## config.mk

```make
export PLATFORM = ihp-sg13g2
export DESIGN_NAME = vga_timing
export DESIGN_NICKNAME = d
export VERILOG_FILES = /design/src/rtl/vga_timing.sv
export SDC_FILE = /design/constraint.sdc
export NUM_CORES = 1
export LEC_CHECK = 0
export BUFFER_PORTS_ARGS = -buffer_cell sg13g2_buf_2
export CORE_MARGIN = 25
export CORE_UTILIZATION = 50
export DETAILED_ROUTE_END_ITERATION = 12
export GPL_ROUTABILITY_DRIVEN = 0
export PLACE_DENSITY_LB_ADDON = 0.3
export SLEW_MARGIN = 20
export SYNTH_ARGS = -nofsm -noshare
export SYNTH_HDL_FRONTEND = slang
export SYNTH_SLANG_ARGS = --single-unit
export TNS_END_PERCENT = 20
```

## constraint.sdc

```tcl
create_clock -name clk -period 3.02 [get_ports clk]
set_input_delay 0.453 -clock clk [delete_from_list [all_inputs] [get_ports clk]]
set_output_delay 0.453 -clock clk [all_outputs]
set_load 0.03 [all_outputs]
```

## src/rtl/vga_timing.sv

```systemverilog
// 640x480 @ 60 Hz raster timing generator: pixel-tick divider, h/v scan counters,
// registered pixel address stage and a one-pixel-delayed colour/sync output stage.
module vga_timing #(
    parameter int CLK_DIV = 4
) (
    input  logic        clk,
    input  logic        rst_n,
    input  logic [11:0] din,
    output logic [9:0]  col_addr,
    output logic [8:0]  row_addr,
    output logic        rdn,
    output logic [3:0]  r,
    output logic [3:0]  g,
    output logic [3:0]  b,
    output logic        hs,
    output logic        vs,
    output logic        frame_start
);

    localparam int DW = $clog2(CLK_DIV);

    localparam logic [9:0] H_SYNC_END  = 10'd96;
    localparam logic [9:0] H_VIS_START = 10'd144;
    localparam logic [9:0] H_VIS_END   = 10'd783;
    localparam logic [9:0] H_LAST      = 10'd799;
    localparam logic [9:0] V_SYNC_END  = 10'd2;
    localparam logic [9:0] V_VIS_START = 10'd35;
    localparam logic [9:0] V_VIS_END   = 10'd514;
    localparam logic [9:0] V_LAST      = 10'd524;

    logic [DW-1:0] d;
    logic [9:0]    h;
    logic [9:0]    v;
    logic          hs_p;
    logic          vs_p;

    logic          tick;
    logic          pre_tick;
    logic          h_last;
    logic          v_last;
    logic          visible;
    logic [9:0]    col_diff;
    logic [9:0]    row_diff;

    always_comb begin
        tick     = (d == DW'(CLK_DIV - 1));
        pre_tick = (d == DW'(CLK_DIV - 2));
        h_last   = (h == H_LAST);
        v_last   = (v == V_LAST);
        visible  = (h >= H_VIS_START) && (h <= H_VIS_END) &&
                   (v >= V_VIS_START) && (v <= V_VIS_END);
        col_diff = h - H_VIS_START;
        row_diff = v - V_VIS_START;
    end

    always_ff @(posedge clk or negedge rst_n) begin
        if (!rst_n) begin
            d <= '0;
        end else if (tick) begin
            d <= '0;
        end else begin
            d <= d + DW'(1);
        end
    end

    // Vertical only steps on the horizontal wrap, so both wrap together at 799/524.
    always_ff @(posedge clk or negedge rst_n) begin
        if (!rst_n) begin
            h <= '0;
            v <= '0;
        end else if (tick) begin
            h <= h_last ? 10'd0 : h + 10'd1;
            if (h_last) begin
                v <= v_last ? 10'd0 : v + 10'd1;
            end
        end
    end

    // Stage 1: address and raw sync from the pre-advance scan position.
    always_ff @(posedge clk or negedge rst_n) begin
        if (!rst_n) begin
            rdn      <= 1'b1;
            col_addr <= '0;
            row_addr <= '0;
            hs_p     <= 1'b1;
            vs_p     <= 1'b1;
        end else if (tick) begin
            rdn      <= ~visible;
            col_addr <= visible ? col_diff : 10'd0;
            row_addr <= visible ? row_diff[8:0] : 9'd0;
            hs_p     <= ~(h < H_SYNC_END);
            vs_p     <= ~(v < V_SYNC_END);
        end
    end

    // Stage 2: colour sampled with the previous pixel's strobe, sync delayed to match.
    always_ff @(posedge clk or negedge rst_n) begin
        if (!rst_n) begin
            r  <= '0;
            g  <= '0;
            b  <= '0;
            hs <= 1'b1;
            vs <= 1'b1;
        end else if (tick) begin
            r  <= rdn ? 4'h0 : din[11:8];
            g  <= rdn ? 4'h0 : din[7:4];
            b  <= rdn ? 4'h0 : din[3:0];
            hs <= hs_p;
            vs <= vs_p;
        end
    end

    // Registered a cycle early so the pulse coincides exactly with the tick cycle at (0,0).
    always_ff @(posedge clk or negedge rst_n) begin
        if (!rst_n) begin
            frame_start <= 1'b0;
        end else begin
            frame_start <= pre_tick && (h == 10'd0) && (v == 10'd0);
        end
    end

endmodule
```

---- Word-level counts from Yosys, hierarchy flattened ----
Cells that the tools add are included.
storage, ports and cells
  register bits after elaboration ......... 59
  output and inout port bits .............. 35
  word-level logic and storage cells ...... 48
operators by class
  add/subtract/negate cells ............... 5
  order comparisons ....................... 6
  eq/ne operators ......................... 4
  muxes and demuxes ....................... 8
  bitwise operators ....................... 3
  reductions and logical operators ........ 8
operators with widths
  operator                 count
  $mux W10                 3
  $add A10 B1 Y10 const B  2
  $eq A10 B10 Y1 const B   2
  $le A10 B10 Y1 const B   2
  $logic_not A10 Y1        2
  $mux W4                  3
  $ge A10 B6 Y1 const B    1
  $ge A10 B8 Y1 const B    1
  $lt A10 B2 Y1 const B    1
  $lt A10 B7 Y1 const B    1
  $sub A10 B8 Y10 const B  1
  $mux W9                  1
  $sub A9 B6 Y9 const B    1
  $logic_and A1 B1 Y1      5
  $eq A2 B2 Y1 const B     2
  $not A1 Y1               3
  $add A2 B1 Y2 const B    1
  $mux W2                  1
  $reduce_and A2 Y1        1

---- Longest topological paths before layout ----
Gate-level depths: netlist (run 1).
  depth after elaboration ................. 5
  mapped depth ............................ 8
  gate-level depth less buffers ........... 5

---- Least setup slack after synthesis (run 1) ----
No wires, ideal clock.
  path kind ............................... reg2reg
  start point ............................. reg d[0]
  end point ............................... reg v[5]
  library setup time ...................... 0.125 ns
  arrival time ............................ 1.160 ns
  path slack .............................. 1.735 ns
  cell stages (with the launch flop) ...... 6
  period minus slack after synthesis ...... 1.285 ns
  cells stage by stage .................... dfrbpq_1 > nand3_1 > nor4_2 > nand3_1 > nor3_1 > xor2_1
between the ends
  word-level cells in the longest chain between the ends .. 2
ends and longest elaborated chain
  item                                RTL line  source
  start, declared                     31        logic [DW-1:0] d;
  start signal, assigned              62        d <= d + DW'(1);
  $eq A2 B2 Y1                        46        tick = (d == DW'(CLK_DIV - 1));
  $reduce_and A2 Y1 (no source line)  --
  end signal, assigned                74        v <= v_last ? 10'd0 : v + 10'd1;
  end, declared                       33        logic [9:0] v;
Every way passes these cells.
A chain may end at the register's enable or synchronous reset.

---- Worst setup path in the final report (run 1) ----
  start point ............................. reg v[5]
  end point ............................... reg col_addr[2]
between the ends
  word-level cells in the longest chain between the ends .. 4
  elaborated cells between the ends (all ways) .. 5
  classes of those cells .................. order compare: 2; mux: 1; reduce/logical: 2
ends and longest elaborated chain
  item                   RTL line  source
  $ge A10 B6 Y1          51        (v >= V_VIS_START) && (v <= V_VIS_END);
  $logic_and A1 B1 Y1    50        visible = (h >= H_VIS_START) && (h <= H_VIS_END) &&
  $logic_and A1 B1 Y1 *  51
  $mux W10 *             89        col_addr <= visible ? col_diff : 10'd0;
  end signal, assigned   89
  end, declared          9         output logic [9:0] col_addr,
Every way passes the cells marked *; elsewhere a longest branch is shown, timed or not.

==> results.json, run 1 <==
{
  "fin_worst_skew_ns": 0.006226,
  "setup-violations-final": 0,
  "die_w_microns": 149.2,
  "drc": 0,
  "critPathSlowestCell": "nor4_1",
  "p_per_area_nw_per_um2": 287.8,
  "worstSetupEndpointType": "flop",
  "crit_top_cell": "buf_1",
  "power.leakage_nw": 253.6,
  "fin_util": 0.6291,
  "worst_pin_slew_ns": 0.2485,
  "max_cap_violations": 0,
  "p_sw_mw": 0.2307,
  "slew_violations": 0,
  "finalCritPeriodShare": 0.5110,
  "intPower_mw": 1.453,
  "cts_tree": "done",
  "cts_sinks": 59,
  "path_class": "reg -> reg",
  "tns_ns": 0,
  "syn-num-nets": 294,
  "crit_family": "simple AND/OR/NAND/NOR gates",
  "fmax_mhz": 648.0,
  "num_vias": 2175,
  "finalWorstSetupSlack_ns": 1.477,
  "timing.critical_path.from_type": "flop",
  "cp_max_fo": 8,
  "antenna_found_initial": 0,
  "drtAntennaViolNets": 0,
  "clk_pin_slew_ns": 0.03,
  "cts_buffer_depth": 2,
  "p_clk_frac": 0.370,
  "outcome": "finished with violations",
  "antenna_cells": 0,
  "drive_above_1_share": 0.1828,
  "regArea_sq_um": 2890,
  "grt_max_degree": 17,
  "relSlewSlack": 0.9009,
  "ys_ff_latch": 59,
  "nets": 372,
  "hold_viol_final": 0,
  "synth_cell_types": 24,
  "cts_root_buf": "buf_4",
  "dieArea_sq_um": 22260,
  "hold_slack_ns": 0.2820,
  "via_per_inst": 6.025,
  "synth_warnings": 1,
  "rsz0062_at_grt": "false",
  "path_buf_inv": 2,
  "first_iter_violations": 116,
  "hold_path.class": "reg -> reg",
  "synthSimpleGateAreaFrac": 0.2025,
  "nFillCells": 456,
  "finalPower_mw": 1.684,
  "ctsResizeCount": 0,
  "ctsHtreeMaxLevel": 4,
  "crit_path_max_incr_delay_ns": 0.27,
  "grt.total_usage": 0.05621,
  "syn-instance-count": 280,
  "finalCriticalPeriod_ns": 1.543,
  "reg2reg_slack_ns": 1.48,
  "synth_comb_area_leader": "simple AND/OR/NAND/NOR gates",
  "cts_made_buffers": 17,
  "drv_fanout": 1,
  "start_util": 0.5290,
  "combPwrFrac": 0.010,
  "finalWirelength_mm": 8.539,
  "clkLatencyLatePin_ns": 0.33,
  "path_cells": "nor4_1, and2_1, a22oi_1, or3_1, buf_1, buf_1, o21ai_1",
  "io_pins": 49,
  "overflow": 0,
  "seqPwrFrac": 0.620,
  "area_delta_synth_final_pct": 18.92,
  "ir_drop_mv": 2.901,
  "switching_share": 0.1370,
  "synth_area_per_cell_sq_um": 17.57,
  "die_y_microns": 149.2,
  "cts_setup_buffers": 0,
  "row_count": 25,
  "n_tap_cell": 0,
  "grt_pass1_wl_mm": 13.81,
  "core-area_sq_um": 9299,
  "dp_hpwl_mm": 6.619,
  "synthXorXnorAreaFrac": 0.06787,
  "synth_seq_area_share": 0.5876,
  "wire_per_inst_microns": 23.65,
  "first_pass_iters": 4,
  "arrival_ns": 1.74,
  "preCtsSetupSlack_ns": 1.482,
  "cp.required_ns": 3.22,
  "synth_compound_gate_area_share": 0.09958,
  "synth_mux_area_frac": 0.007377,
  "cts_hold_buf": 0,
  "grt_pass1_vias": 2253,
  "multi_input_area_sq_um": 1856,
  "syn_area_sq_um": 4919,
  "port-buffer-count": 48,
  "violations": "max-fanout violations"
}
final timing paths:
check,depth (start not counted),from,endpoint
worst max-delay path,7,v[5],col_addr[2]
min in group asynchronous,1,rst_n,h[2]
worst min-delay path,2,g[3],g[3]
max in group asynchronous,4,rst_n,b[0]
worst min register to register,2,g[3],g[3]
worst max register to register,7,v[5],col_addr[2]
synthesized netlist by cell type:
cell / number / area, sq um
nand3_1: 11 / 99.79
nor3_1: 11 / 99.79
a21oi_1: 9 / 81.65
nor2_1: 10 / 72.58
nand4_1: 4 / 43.55
dfrbpq_1: 59 / 2890
buf_1: 10 / 72.58
and2_1: 9 / 81.65
o21ai_1: 37 / 335.7
a22oi_1: 2 / 21.70
nand2_1: 55 / 399.2
inv_1: 15 / 81.65
or2_1: 3 / 27.22
a21o_1: 4 / 50.80
nor4_1: 6 / 65.32
nor2b_1: 2 / 18.14
mux2_1: 2 / 36.29
or3_1: 3 / 38.10
and4_1: 1 / 14.52
xor2_1: 7 / 101.6
nor4_2: 1 / 21.77
xnor2_1: 16 / 232.2
buf_2: 2 / 18.14
or4_1: 1 / 14.52
registers in the layout, summed over array words and instances (netlist names):
register and count:
rdn 1, frame_start 1, hs_p 1, d 2
r 4, h 10, vs_p 1, g 4
row_addr 9, v 10, hs 1, col_addr 10
vs 1, b 4
power by group through the flow:
stage                     Sequential (mW)  Clock [mW]  Combinational [mW]
final                                1.04       0.623              0.0175
after global routing                 1.04       0.670              0.0195
after CTS                            1.04       0.632              0.0178
after detailed placement             1.05           0              0.0179
after global placement               1.05           0              0.0175
after floorplan                      1.05           0           0.0000256
cell type report:
type                       count  share of cell area
multi-input combinational    194              0.3173
clock buffer                  17             0.06700
clock inverter                 5            0.004653
timing repair buffer          71              0.1030
inverter                      15             0.01396
sequential                    59              0.4941
stage by stage:
| stage | instances | cell area, sq um |
|---|---|---|
| 6_report | 361 | 5850 |
| 5_1_grt | 361 | 5850 |
| 4_1_cts | 361 | 5850 |
| 3_5_place_dp | 339 | 5431 |
| 3_3_place_gp | 339 | 5431 |
| 2_1_floorplan | 280 | 4919 |
cell families after synthesis:
kind of cell / count (synthesis)
multiplexers: 2
AND/OR/NAND/NOR: 117
XOR/XNOR: 23
buffers and inverters: 27
flip-flops: 59
AO/OA/AOI/OAI: 52
cells in the final DEF (no fill, tap or decap):
cell	n
buf_4	1
nand4_1	4
a21o_1	4
nor4_2	1
and2_1	9
or3_1	3
or4_1	1
xor2_1	7
nand3_1	11
a21oi_1	9
nor2b_1	2
or2_1	3
nor3_1	11
mux2_1	2
dfrbpq_1	59
buf_2	48
nor2_1	10
buf_8	16
buf_1	23
nor4_1	6
o21ai_1	37
a22oi_1	2
inv_1	20
nand2_1	55
xnor2_1	16
and4_1	1
tightest hold or removal path, delay by kind of cell (launching register included):
kind,cells,cell delay (ns)
DFF,1,0.18
and+or+nand+nor,1,0.04
AOI/OAI and AO/OA,1,0.04
per-layer routing:
metal / wire, microns / track usage / share of wire / up-vias
Metal5: 0 / 0 / 0 / -
Metal4: 244 / 0.0008352 / 0.029 / 0
Metal3: 3914 / 0.08772 / 0.46 / 40
Metal2: 4380 / 0.1426 / 0.51 / 987
Metal1: - / - / - / 1148
Power figures use the tool's default switching activity.
==> run 2, diff against run 1 <==
--- a/config.mk
+++ b/config.mk
@@ -5,6 +5,7 @@
 export SDC_FILE = /design/constraint.sdc
 export NUM_CORES = 1
 export LEC_CHECK = 0
+export ABC_AREA = 1
 export BUFFER_PORTS_ARGS = -buffer_cell sg13g2_buf_2
 export CORE_MARGIN = 25
 export CORE_UTILIZATION = 50
==> constraint.sdc (replaced) <==
create_clock -name clk -period 1.25 [get_ports clk]
set_input_delay 0.1875 -clock clk [delete_from_list [all_inputs] [get_ports clk]]
set_output_delay 0.1875 -clock clk [all_outputs]
set_load 0.03 [all_outputs]
==> run 2 against run 1 <==
  * The flow still finishes with violations (max-fanout violations)
  * Clock-buffer cell count unchanged
  * Critical path depth increased by 4
  * Design area increased by 6.1%
  * First-iteration DRC count increased by 38%
  * Hold slack got worse by 0.25 ns
  * Cell count increased by 19%
  * Synthesized cell count increased by 15%
  * Core utilization increased by 0.37 points
  * Sequential share of layout area decreased by 2.9 points
  * Register-to-register slack got worse by 1.4 ns
  * Sequential power increased by 140%
  * Combinational power increased to 2.6 times the previous value
  * Largest cell class unchanged
==> results.json, run 2 <==
{
  "synthFlopType": "dfrbpq_1",
  "drv_fanout": 1,
  "endpoint": "col_addr[5]",
  "clkLatencyLatePin_ns": 0.33,
  "arrival_ns": 1.36,
  "violations": "max-fanout violations",
  "rr_startpoint": "v[3]",
  "cts_hold_buf": 0,
  "cts_sinks": 59,
  "wire_per_inst_microns": 21.40,
  "finalCriticalPeriod_ns": 1.153,
  "final_cell_mix": "nand2_1, dfrbpq_1, buf_2",
  "cp_max_fo": 7,
  "fin_util": 0.6328,
  "preCtsSetupSlack_ns": 0.06834,
  "slew_violations": 0,
  "syn-instance-count": 323,
  "core-area_sq_um": 9812,
  "drive_above_1_share": 0.2028,
  "area_delta_synth_final_pct": 22.61,
  "grt_pass1_vias": 2350,
  "worstSetupEndpointType": "flop",
  "ys_ff_latch": 59,
  "synth_cell_types": 25,
  "relSlewSlack": 0.8977,
  "worst_pin_slew_ns": 0.2565,
  "outcome": "finished with violations",
  "cp.required_ns": 1.46,
  "cts_tree": "done",
  "top_regs": "col_addr: 10 flops, h: 10 flops, v: 10 flops",
  "io_pins": 49,
  "grt.total_usage": 0.05899,
  "synth_warnings": 1,
  "startpoint": "v[3]",
  "finalWorstSetupSlack_ns": 0.09664,
  "setup-violations-final": 0,
  "die_y_microns": 150.6,
  "synth_top_cells_by_area": "dfrbpq_1, nand2_1, nand3_1",
  "row_count": 26,
  "synth.most_common_cell": "nand2_1",
  "start_util": 0.5161,
  "num_vias": 2361,
  "layout_commonest_cell": "nand2_1",
  "die_w_microns": 150.6,
  "ys_top_cells_by_count": "nand2_1, dfrbpq_1, inv_1, nand3_1, nor2_1",
  "fmax_mhz": 867.0,
  "yosys.area.top_type_share": 0.5708,
  "antenna_cells": 0,
  "drtAntennaViolNets": 0,
  "synth_seq_area_share": 0.5708,
  "clk_pin_slew_ns": 0.03,
  "hold_path.class": "in -> reg",
  "syn_area_sq_um": 5064,
  "max_cap_violations": 0,
  "first_iter_violations": 160,
  "nets": 440,
  "hold_viol_final": 0,
  "syn-num-nets": 337,
  "grt_max_degree": 17,
  "finalCritPeriodShare": 0.9227,
  "nFillCells": 515,
  "reg2reg_slack_ns": 0.1,
  "path_class": "reg -> reg",
  "antenna_found_initial": 0,
  "finalWirelength_mm": 9.180,
  "p_per_area_nw_per_um2": 657.3,
  "overflow": 0,
  "ir_drop_mv": 7.616,
  "yosysTopAreaCell": "dfrbpq_1",
  "drc": 0,
  "timing.critical_path.from_type": "flop",
  "synth_area_per_cell_sq_um": 15.68,
  "reg2reg_depth": 11,
  "n_tap_cell": 0,
  "first_pass_iters": 4,
  "cts_made_buffers": 17,
  "ctsHtreeMaxLevel": 4,
  "port-buffer-count": 48,
  "power.leakage_nw": 260.9,
  "via_per_inst": 5.503,
  "cts_root_buf": "buf_4",
  "cts_buffer_depth": 2,
  "fin_worst_skew_ns": 0.003596,
  "r2r-end": "col_addr[5]",
  "grt_pass1_wl_mm": 14.44,
  "dp_hpwl_mm": 7.071,
  "dieArea_sq_um": 22690
}
## run 2: cells by family (layout without fill, tap and decap cells)
logic type,Yosys count,count (layout),share of synthesized area
AOI/OAI and AO/OA,27,27,0.05016
xor gates and xnor gates,15,15,0.04300
buffers and inverters,54,160,0.06593
DFF,59,59,0.5708
and+or+nand+nor,168,168,0.2702
## run 2: how the worst min path moves through the flow
stage                     startpoint    to  slack (ns)  cells past startpoint
after floorplan                   hs    hs        0.27                      2
after global placement          d[0]  d[1]        0.28                      1
after detailed placement          vs    vs        0.28                      2
after CTS                     din[2]  b[2]        0.02                      3
after global routing          din[1]  b[1]       0.007                      3
final                         din[2]  b[2]        0.03                      3
## run 2: final cells by class
| class | count | area, sq um | area share |
|---|---|---|---|
| Sequential cell | 59 | 2890 | 0.4655 |
| Multi-Input combinational cell | 210 | 1858 | 0.2992 |
| Timing Repair Buffer | 95 | 807.4 | 0.1300 |
| Clock buffer | 17 | 391.9 | 0.06312 |
| Inverter | 43 | 234.1 | 0.03770 |
| Clock inverter | 5 | 27.22 | 0.004383 |
## run 2: report_power, final
part | internal [mW] | switching (mW)
Sequential | 2.52 | 0
Clock | 0.974 | 0.540
Combinational | 0.0170 | 0.0285
## run 2: repair_timing
item | 4_1_cts | 5_1_grt
setup endpoints to repair | 0 | 23
gates resized for setup | 0 | 7
setup buffers | 0 | 3
## run 2: critical path: stages, from the launching register on
cell and delay (ns):
dfrbpq_1 0.21, nor2_1 0.08, nand2_1 0.09, inv_1 0.07, nand2_2 0.07, nand2_2 0.04, nand2_1 0.08, nor2_1 0.08
nor2_1 0.07, buf_2 0.12, nand3_1 0.06, nand2_1 0.05
## run 2: per-stage QoR
step / instances / hold WS, ns / cell area (sq um) / setup TNS, ns / total power, mW
global route: 429 / 0.006731 / 6209 / -0.003417 / 4.212
CTS: 426 / 0.02132 / 6158 / 0 / 4.110
floorplan: 323 / 0.2679 / 5064 / 0 / 2.547
global placement: 404 / 0.2786 / 5739 / 0 / 2.591
finish: 429 / 0.03199 / 6209 / 0 / 4.081
detailed placement: 404 / 0.2835 / 5739 / 0 / 2.591
## run 2: per-layer routing
metal | wire length, microns | global-route usage | up-vias | share of wire
Metal3 | 3838 | 0.08891 | 47 | 0.42
Metal5 | 0 | 0 | - | 0
Metal4 | 268 | 0 | 0 | 0.029
Metal2 | 5074 | 0.1549 | 1026 | 0.55
Metal1 | - | - | 1288 | -
==> run 3, diff against run 2 <==
--- a/config.mk
+++ b/config.mk
@@ -6,7 +6,7 @@
 export NUM_CORES = 1
 export LEC_CHECK = 0
 export ABC_AREA = 1
-export BUFFER_PORTS_ARGS = -buffer_cell sg13g2_buf_2
+export BUFFER_PORTS_ARGS = -buffer_cell sg13g2_buf_4
 export CORE_MARGIN = 25
 export CORE_UTILIZATION = 50
 export DETAILED_ROUTE_END_ITERATION = 12
==> run 3 against run 2 <==
  * Hold slack got worse by 0.0020 ns
  * Clock power about the same
  * Worst setup slack got worse by 0.0060 ns
  * Fmax decreased by 0.51%
  * Clock skew about the same
  * Cell count increased by 0.23%
  * Power increased by 0.45%
  * First-iteration DRC count decreased by 17%
  * The flow still finishes with violations (max-fanout violations)
==> results.json, run 3 (synthesized netlist as in run 2, its figures left out) <==
{
  "die_y_microns": 150.6,
  "min_path_cells": 3,
  "finalCritPeriodShare": 0.9275,
  "metal3_usage": 0.09097,
  "via_per_inst": 5.491,
  "drc": 0,
  "die_w_microns": 150.6,
  "first_iter_violations": 133,
  "gr-max-usage-layer": "Metal2",
  "row_count": 26,
  "ir_drop_mv": 5.827,
  "first_pass_iters": 5,
  "num_vias": 2361,
  "r2r-end": "col_addr[4]",
  "slew_violations": 0,
  "start_util": 0.5161,
  "cp.required_ns": 1.46,
  "nets": 441,
  "core-area_sq_um": 9812,
  "hold_viol_final": 0,
  "crit_top_cell": "nand2_1",
  "grt_pass1_vias": 2397,
  "use_metal4": 0.001445,
  "hold_slack_ns": 0.03002,
  "finalPower_mw": 4.100,
  "drtAntennaViolNets": 0,
  "area_delta_synth_final_pct": 29.09,
  "final_cell_mix": "nand2_1, dfrbpq_1, buf_4",
  "clk_pin_slew_ns": 0.03,
  "grt_max_degree": 17,
  "tns_ns": 0,
  "critPathSlowestCell": "dfrbpq_1",
  "crit_path_max_incr_delay_ns": 0.19,
  "reg2reg_depth": 11,
  "grt.total_usage": 0.06052,
  "n_tap_cell": 0,
  "min_from": "din[2]",
  "finalCriticalPeriod_ns": 1.159,
  "arrival_ns": 1.37,
  "gr-usage-metal2": 0.1578,
  "cts_root_buf": "buf_4",
  "power.leakage_nw": 251.3,
  "dieArea_sq_um": 22690,
  "p_per_area_nw_per_um2": 627.1,
  "path_class": "reg -> reg",
  "stdcell_count": 430,
  "io_pins": 49,
  "wire_per_inst_microns": 21.94,
  "setup-violations-final": 0,
  "worst_pin_slew_ns": 0.2467,
  "fmax_mhz": 862.6,
  "outcome": "finished with violations",
  "fin_area_sq_um": 6537,
  "dp_hpwl_mm": 7.340,
  "port-buffer-count": 48,
  "worstSetupEndpointType": "flop",
  "reg2reg_slack_ns": 0.09,
  "cts_made_buffers": 17,
  "cts_sinks": 59,
  "path_cells": "nand2_1, nand2_1, inv_1, nand2_1, nand2_1, nand2_1, nor2_1, nor2_2, buf_4, nand3_1, nand2_1",
  "fin_worst_skew_ns": 0.003891,
  "fin_util": 0.6662,
  "preCtsSetupSlack_ns": -0.008393,
  "drive_above_1_share": 0.2023,
  "finalWorstSetupSlack_ns": 0.09067,
  "cp_max_fo": 7,
  "ctsHtreeMaxLevel": 4,
  "drv_fanout": 1,
  "layout_commonest_cell": "nand2_1",
  "antenna_found_initial": 0,
  "grt_pass1_wl_mm": 14.86,
  "finalWirelength_mm": 9.436,
  "hold_path.class": "in -> reg",
  "top_regs": "col_addr: 10 flops, h: 10 flops, v: 10 flops",
  "hold_end": "b[2]",
  "timing.critical_path.from_type": "flop",
  "relSlewSlack": 0.9016,
  "dp_cells": 404,
  "rsz0062_at_grt": "true",
  "clkLatencyLatePin_ns": 0.33,
  "cts_buffer_depth": 2,
  "violations": "max-fanout violations",
  "max_cap_violations": 0,
  "cts_tree": "done",
  "overflow": 0,
  "placed_area_sq_um": 6049,
  "rr_startpoint": "v[1]",
  "antenna_cells": 0
}
-- run 3: timing repair --
item,CTS,global route
hold endpoints to repair,0,1
hold buffers,0,1
setup buffers,0,3
setup endpoints to repair,9,21
gates resized for setup,2,6
cloned,0,0
-- run 3: layout make-up --
class / count / area (sq um)
Clock buffer: 17 / 391.9
Clock inverter: 5 / 27.22
Fill cell: 484 / 3275
Inverter: 43 / 234.1
Multi-Input combinational cell: 210 / 1851
Sequential cell: 59 / 2890
Timing Repair Buffer: 96 / 1143
-- run 3: worst max path at each step --
stage	endpoint	cells past startpoint	startpoint	slack [ns]
after floorplan	v[9]	9	d[0]	0.09
after global placement	col_addr[4]	10	h[5]	0.05
after detailed placement	col_addr[4]	10	h[4]	-0.008
after CTS	col_addr[4]	10	h[4]	0.02
after global routing	col_addr[4]	11	v[1]	-0.03
final	col_addr[4]	11	v[1]	0.09
-- run 3: routing by layer --
| layer | vias to the layer above | routed length (microns) |
|---|---|---|
| Metal3 | 39 | 3919 |
| Metal4 | 0 | 204 |
| Metal1 | 1279 | - |
| Metal2 | 1043 | 5311 |
| Metal5 | - | 0 |
-- run 3: worst max-delay path, delay by kind of cell, from the launching register on --
family                 cells  cell delay, ns
buffers and inverters      2            0.18
DFF                        1            0.19
and+or+nand+nor            9            0.67
-- run 3: power by group --
group / internal, mW / total [mW] / switching (mW)
clock: 0.974 / 1.52 / 0.547
combinational: 0.0274 / 0.0566 / 0.0291
sequential: 2.52 / 2.52 / 0
total: 3.52 / 4.10 / 0.577
